[src/rtl/wr_resp_route_arb.sv]
// wr_resp_route_arb
// Routes write responses from IN_NUM bank-side channels to OUT_NUM master-side
// channels. The destination master is txnid[TXNID_WIDTH-1:SEL_LSB]. Each output
// has a round-robin arbiter over all inputs followed by a FIFO_DEPTH-entry
// response buffer.
//
// Optional feature macro: WR_RESP_ROUTE_ERR_CHK_EN
//   When defined, adds err_vld / err_txnid / err_clr. These record the txnid of
//   the first accepted response whose master id is out of range.
//   When undefined, such responses are accepted and dropped silently.
//
// Ports
//   clk, rst_n         clock, asynchronous active-low reset
//   in_vld/in_rdy      per-input response handshake
//   in_txnid, in_pld   per-input routing txnid and payload
//   out_vld/out_rdy    per-output response handshake
//   out_pld            per-output payload (head of that output's buffer)
//   err_vld, err_txnid sticky out-of-range capture (macro only)
//   err_clr            clears the capture, wins over a same-cycle capture (macro only)
//
// Handshake: a transfer happens on a rising clk edge where vld && rdy are both
// high. A producer holds vld and its data stable until the transfer happens.
// in_rdy is driven only from in_vld, in_txnid and registered state; out_rdy
// never reaches in_rdy combinationally.
module wr_resp_route_arb #(
    parameter int IN_NUM      = 8,
    parameter int OUT_NUM     = 8,
    parameter int PLD_WIDTH   = 32,
    parameter int TXNID_WIDTH = 8,
    parameter int SEL_LSB     = 2,
    parameter int FIFO_DEPTH  = 2
) (
    input  logic                                  clk,
    input  logic                                  rst_n,
    input  logic [IN_NUM-1:0]                     in_vld,
    output logic [IN_NUM-1:0]                     in_rdy,
    input  logic [IN_NUM-1:0][TXNID_WIDTH-1:0]    in_txnid,
    input  logic [IN_NUM-1:0][PLD_WIDTH-1:0]      in_pld,
    output logic [OUT_NUM-1:0]                    out_vld,
    input  logic [OUT_NUM-1:0]                    out_rdy,
    output logic [OUT_NUM-1:0][PLD_WIDTH-1:0]     out_pld
`ifdef WR_RESP_ROUTE_ERR_CHK_EN
    ,
    output logic                                  err_vld,
    output logic [TXNID_WIDTH-1:0]                err_txnid,
    input  logic                                  err_clr
`endif
);

    localparam int IDX_W = (IN_NUM > 1) ? $clog2(IN_NUM) : 1;
    localparam int FP_W  = $clog2(FIFO_DEPTH);
    localparam int CNT_W = $clog2(FIFO_DEPTH + 1);

    // Registered state
    logic [OUT_NUM-1:0][IDX_W-1:0] rr_ptr;
    logic [OUT_NUM-1:0][FP_W-1:0]  wr_ptr;
    logic [OUT_NUM-1:0][FP_W-1:0]  rd_ptr;
    logic [OUT_NUM-1:0][CNT_W-1:0] count;
    logic [PLD_WIDTH-1:0]          mem [OUT_NUM][FIFO_DEPTH];

    // Combinational decode and arbitration
    logic [IN_NUM-1:0]              oor;
    logic [IN_NUM-1:0][OUT_NUM-1:0] req;
    logic [IN_NUM-1:0][OUT_NUM-1:0] gnt;
    logic [OUT_NUM-1:0]             gnt_any;
    logic [OUT_NUM-1:0][IDX_W-1:0]  gnt_idx;
    logic [OUT_NUM-1:0][PLD_WIDTH-1:0] win_pld;
    logic [OUT_NUM-1:0]             push;
    logic [OUT_NUM-1:0]             pop;

    // Request matrix: each input raises at most one request bit. An
    // out-of-range id raises none and is flagged for dropping instead.
    always_comb begin
        oor = '0;
        req = '0;
        for (int i = 0; i < IN_NUM; i++) begin
            if (int'(in_txnid[i][TXNID_WIDTH-1:SEL_LSB]) >= OUT_NUM) begin
                oor[i] = in_vld[i];
            end else begin
                for (int j = 0; j < OUT_NUM; j++) begin
                    req[i][j] = in_vld[i] && (int'(in_txnid[i][TXNID_WIDTH-1:SEL_LSB]) == j);
                end
            end
        end
    end

    // Round-robin: the first requester at or after rr_ptr, scanning cyclically.
    // A full buffer (registered count) grants nobody.
    always_comb begin : arb_comb
        int idx;
        idx     = 0;
        gnt     = '0;
        gnt_any = '0;
        gnt_idx = '0;
        for (int j = 0; j < OUT_NUM; j++) begin
            if (count[j] < CNT_W'(FIFO_DEPTH)) begin
                for (int k = 0; k < IN_NUM; k++) begin
                    idx = (int'(rr_ptr[j]) + k) % IN_NUM;
                    if (!gnt_any[j] && req[idx][j]) begin
                        gnt_any[j]   = 1'b1;
                        gnt_idx[j]   = IDX_W'(idx);
                        gnt[idx][j]  = 1'b1;
                    end
                end
            end
        end
    end

    always_comb begin
        for (int i = 0; i < IN_NUM; i++) begin
            in_rdy[i] = in_vld[i] && (oor[i] || (|gnt[i]));
        end
    end

    always_comb begin
        for (int j = 0; j < OUT_NUM; j++) begin
            win_pld[j] = in_pld[gnt_idx[j]];
            out_vld[j] = (count[j] != '0);
            out_pld[j] = mem[j][rd_ptr[j]];
            push[j]    = gnt_any[j];
            pop[j]     = out_vld[j] && out_rdy[j];
        end
    end

    // Pointers and counts. Pointers wrap explicitly so FIFO_DEPTH need not be
    // a power of two.
    always_ff @(posedge clk or negedge rst_n) begin
        if (!rst_n) begin
            rr_ptr <= '0;
            wr_ptr <= '0;
            rd_ptr <= '0;
            count  <= '0;
        end else begin
            for (int j = 0; j < OUT_NUM; j++) begin
                if (gnt_any[j]) begin
                    rr_ptr[j] <= (gnt_idx[j] == IDX_W'(IN_NUM - 1)) ? '0 : gnt_idx[j] + 1'b1;
                end
                if (push[j]) begin
                    wr_ptr[j] <= (wr_ptr[j] == FP_W'(FIFO_DEPTH - 1)) ? '0 : wr_ptr[j] + 1'b1;
                end
                if (pop[j]) begin
                    rd_ptr[j] <= (rd_ptr[j] == FP_W'(FIFO_DEPTH - 1)) ? '0 : rd_ptr[j] + 1'b1;
                end
                if (push[j] && !pop[j]) begin
                    count[j] <= count[j] + 1'b1;
                end else if (!push[j] && pop[j]) begin
                    count[j] <= count[j] - 1'b1;
                end
            end
        end
    end

    // Payload storage needs no reset: out_vld masks stale entries.
    always_ff @(posedge clk) begin
        for (int j = 0; j < OUT_NUM; j++) begin
            if (push[j]) begin
                mem[j][wr_ptr[j]] <= win_pld[j];
            end
        end
    end

`ifdef WR_RESP_ROUTE_ERR_CHK_EN
    logic                   err_hit;
    logic [TXNID_WIDTH-1:0] err_pick;

    // Lowest-index out-of-range input supplies the captured txnid.
    always_comb begin
        err_hit  = 1'b0;
        err_pick = '0;
        for (int i = 0; i < IN_NUM; i++) begin
            if (!err_hit && oor[i]) begin
                err_hit  = 1'b1;
                err_pick = in_txnid[i];
            end
        end
    end

    always_ff @(posedge clk or negedge rst_n) begin
        if (!rst_n) begin
            err_vld   <= 1'b0;
            err_txnid <= '0;
        end else if (err_clr) begin
            err_vld   <= 1'b0;
            err_txnid <= '0;
        end else if (!err_vld && err_hit) begin
            err_vld   <= 1'b1;
            err_txnid <= err_pick;
        end
    end
`endif

endmodule
[config.mk]
export PLATFORM = ihp-sg13g2
export DESIGN_NAME = wr_resp_route_arb
export DESIGN_NICKNAME = d
export VERILOG_FILES = /design/src/rtl/wr_resp_route_arb.sv
export SDC_FILE = /design/constraint.sdc
export NUM_CORES = 2
export LEC_CHECK = 0
export ABC_AREA = 1
export BUFFER_PORTS_ARGS = -buffer_cell sg13g2_buf_4
export CORE_MARGIN = 20
export CORE_UTILIZATION = 63
export CTS_BUF_LIST = sg13g2_buf_8
export DETAILED_ROUTE_END_ITERATION = 16
export PLACE_DENSITY = 0.84
export SYNTH_ARGS = -nofsm -noshare
export SYNTH_HDL_FRONTEND = slang
export SYNTH_SLANG_ARGS = --single-unit
[constraint.sdc]
create_clock -name clk -period 3 [get_ports clk]
set_clock_uncertainty 0.05 [all_clocks]
set_input_delay 0.45 -clock clk [delete_from_list [all_inputs] [get_ports clk]]
set_output_delay 0.45 -clock clk [all_outputs]
set_load 0.03 [all_outputs]
==> results.json <==
{
  "num-fill-cells": 7518,
  "n_tap_cell": 0,
  "violations": "max-fanout violations, negative setup slack",
  "post-route-cell-area_um2": 128000,
  "root_buffer": "buf_8",
  "finalSetupViolations": 59,
  "timing.max_cap.violations": 0,
  "remaining_drc_errors": 0,
  "rsz0062_at_grt": "true",
  "dp_hpwl_mm": 347,
  "slowest_stage": "nand3_1",
  "crit_fanout": 5,
  "synth_warnings": 1,
  "cts_sinks": 568,
  "setup_ws_ns": -0.530,
  "postSynthAreaPerCell_um2": 11.4,
  "cp-start-kind": "input port",
  "synth.ff_latch_count": 568,
  "die_width_um": 449,
  "first_pass_iters": 17,
  "worstMarginPinSlew_ns": 0.795,
  "grt_pass1_wl_mm": 614,
  "grt_start_max_net_pins": 17,
  "synthCells": 9226,
  "max_stage_delay_ns": 0.17,
  "fp.coreArea_um2": 165000,
  "placed_cell_area_um2": 121000,
  "netlist_area_um2": 105000,
  "slew_headroom_pct": 68.3,
  "ant_nets": 0,
  "ctsHtreeMaxLevel": 4,
  "numCtsBuffers": 89,
  "synth_top_area_share_pct": 26.4,
  "metal3WireLength_mm": 171,
  "period_share_pct": 118,
  "crit_type": "in -> out",
  "cp_data_arrival_time_ns": 3.03,
  "synth-seq-area-share_pct": 26.4,
  "cts_tree": "built",
  "ys_types": 39,
  "clk_path_buf_depth": 3,
  "dp_cells": 11100,
  "wire_per_inst_um": 40.4,
  "cpMostUsedCell": "nor2_2",
  "grt_use_total_pct": 27.9,
  "drive_gt1_share_pct": 17.2,
  "min_path_type": "reg -> reg",
  "grt_overflow": 0,
  "maxSlewViolCount": 0,
  "die_area_um2": 202000,
  "run_status": "finished, violations left",
  "hold_violations": 0,
  "fp.dieH_um": 449,
  "wl_metal4_mm": 96.1,
  "insertion_delay_ns": 0.41,
  "port_buffers": 593,
  "min_period_ns": 3.53,
  "antenna_found_initial": 0,
  "instances_no_fill": 11400,
  "ios": 610,
  "grt_pass1_vias": 71200,
  "cts_hold_buf": 0,
  "cts.clk_slew.worst_paths_ns": 0.03,
  "synth.area.top_cells": "dfrbpq_1 26%, nand2_1 22%, nand3_1 13%",
  "nNetsFinal": 11800,
  "num_vias": 81500,
  "synthToLayoutAreaGrowth_pct": 21.1,
  "initial_core_util_pct": 63.8,
  "fmax_mhz": 283,
  "yosysTopAreaCell": "dfrbpq_1",
  "num_rows": 107,
  "synthFlopType": "dfrbpq_1",
  "drv_fanout": 2,
  "cp_data_required_time_ns": 2.50,
  "routed_wirelength_mm": 462,
  "critPathCaptureType": "primary output",
  "metal2_length_mm": 146,
  "via_per_inst": 7.13,
  "gp_congestion": 0.912,
  "drtIter0Drc": 13500
}
==> final cells by class <==
type	count	area, um2	area share, %
Multi-Input combinational cell	7185	63200	49.5
Sequential cell	568	27900	21.8
Timing Repair Buffer	2542	27400	21.4
Tie cell	512	3720	2.91
Inverter	526	3180	2.49
Clock buffer	97	2290	1.79
Clock inverter	5	32.7	0.0256
Antenna cell	1	5.44	0.00426
==> Yosys cell counts (16+ instances only) <==
| library cell | number |
|---|---|
| buf_8 | 194 |
| nor2_2 | 66 |
| buf_1 | 352 |
| nand2_1 | 3235 |
| buf_4 | 177 |
| xnor2_1 | 41 |
| nand4_1 | 227 |
| nor2_1 | 710 |
| inv_4 | 16 |
| inv_2 | 66 |
| nor2b_2 | 16 |
| a221oi_1 | 21 |
| nor3_1 | 56 |
| buf_2 | 208 |
| nand2b_1 | 57 |
| nor2b_1 | 102 |
| inv_1 | 437 |
| a22oi_1 | 48 |
| dfrbpq_1 | 568 |
| a21oi_1 | 384 |
| nand3_1 | 1524 |
| nand2_2 | 88 |
| mux2_1 | 258 |
| nor3_2 | 20 |
| nor4_1 | 37 |
| a21oi_2 | 49 |
| o21ai_1 | 192 |
==> layout by cell type (no fill, tap or decap), types with 9 or more instances in the layout <==
cell type,instances
nor2b_2,34
a21oi_2,62
buf_1,1257
nand2b_1,53
dfrbpq_1,552
nand2_2,189
nor2_2,124
a221oi_1,21
tiehi,512
inv_2,79
a22oi_1,48
nor2_1,652
dfrbpq_2,16
mux2_1,258
buf_2,345
nor2b_1,84
inv_1,428
nor3_1,45
nand3_1,1524
nand3b_1,12
o21ai_1,192
xnor2_1,41
nand4_1,227
nand2_1,3134
and3_1,9
a21oi_1,371
nor4_1,19
buf_8,240
buf_4,791
nor3_2,31
inv_4,17
nor4_2,20
==> kinds of logic after synthesis <==
kind of cell,synth area share (%)
AO/OA/AOI/OAI,6.50
buffers and inverters,14.6
AND/OR/NAND/NOR,47.4
XOR/XNOR,0.674
multiplexers,4.44
flip-flops,26.4
other,0.00688
==> flip-flops by register name (all words and copies together) (netlist names) <==
| name | cells |
|---|---|
| mem | 512 |
| rr_ptr | 24 |
| count | 16 |
| rd_ptr | 8 |
| wr_ptr | 8 |
==> timing repair <==
item | in CTS | in global routing
gates resized for setup | 219 | 355
hold endpoints to repair | 0 | 0
endpoints found under the setup margin | 136 | 503
setup buffers | 169 | 104
pin swaps | 103 | 142
==> routing by layer <==
metal,GRT usage [%],vias up,part of all wire [%]
Metal1,-,34100,-
Metal2,52.4,34400,32
Metal3,41.0,9166,37
Metal4,13.2,3877,21
Metal5,6.86,-,10
==> per-stage QoR <==
| step | utilization (%) | setup TNS [ns] | hold WS [ns] | worst slack [ns] |
|---|---|---|---|---|
| final | 77.2 | -6.16 | 0.244 | -0.530 |
| after CTS | 75.9 | -4.70 | 0.171 | -0.231 |
| after global routing | 77.2 | -14.25 | 0.179 | -0.619 |
| after floorplan | - | 0 | 0.220 | 0.0946 |
| after global placement | 73.2 | -64.33 | 0.231 | -0.293 |
| after detailed placement | 73.2 | -121.86 | 0.233 | -0.453 |
==> path summary, 6_finish.rpt <==
path / from / end / slack (ns) / depth (start not counted)
worst min register to register: mem[1][103] / mem[1][103] / 0.24 / 2
worst max register to register: rr_ptr[21] / rr_ptr[23] / -0.50 / 35
worst max-delay path: in_txnid[46] / in_rdy[3] / -0.53 / 30
max in group asynchronous: rst_n / rr_ptr[12] / 2.09 / 3
worst min-delay path: mem[1][103] / mem[1][103] / 0.24 / 2
min in group asynchronous: rst_n / count[6] / 0.47 / 2
==> critical path: cells and delay by family <==
family                 cells  cell delay (ns)
AO/OA/AOI/OAI              1             0.06
AND/OR/NAND/NOR           19             1.66
buffers and inverters     10             0.84
Power is left out: the tool's default activity adds up to more than one toggle a clock period on the data nets, which glitch-free logic cannot reach.
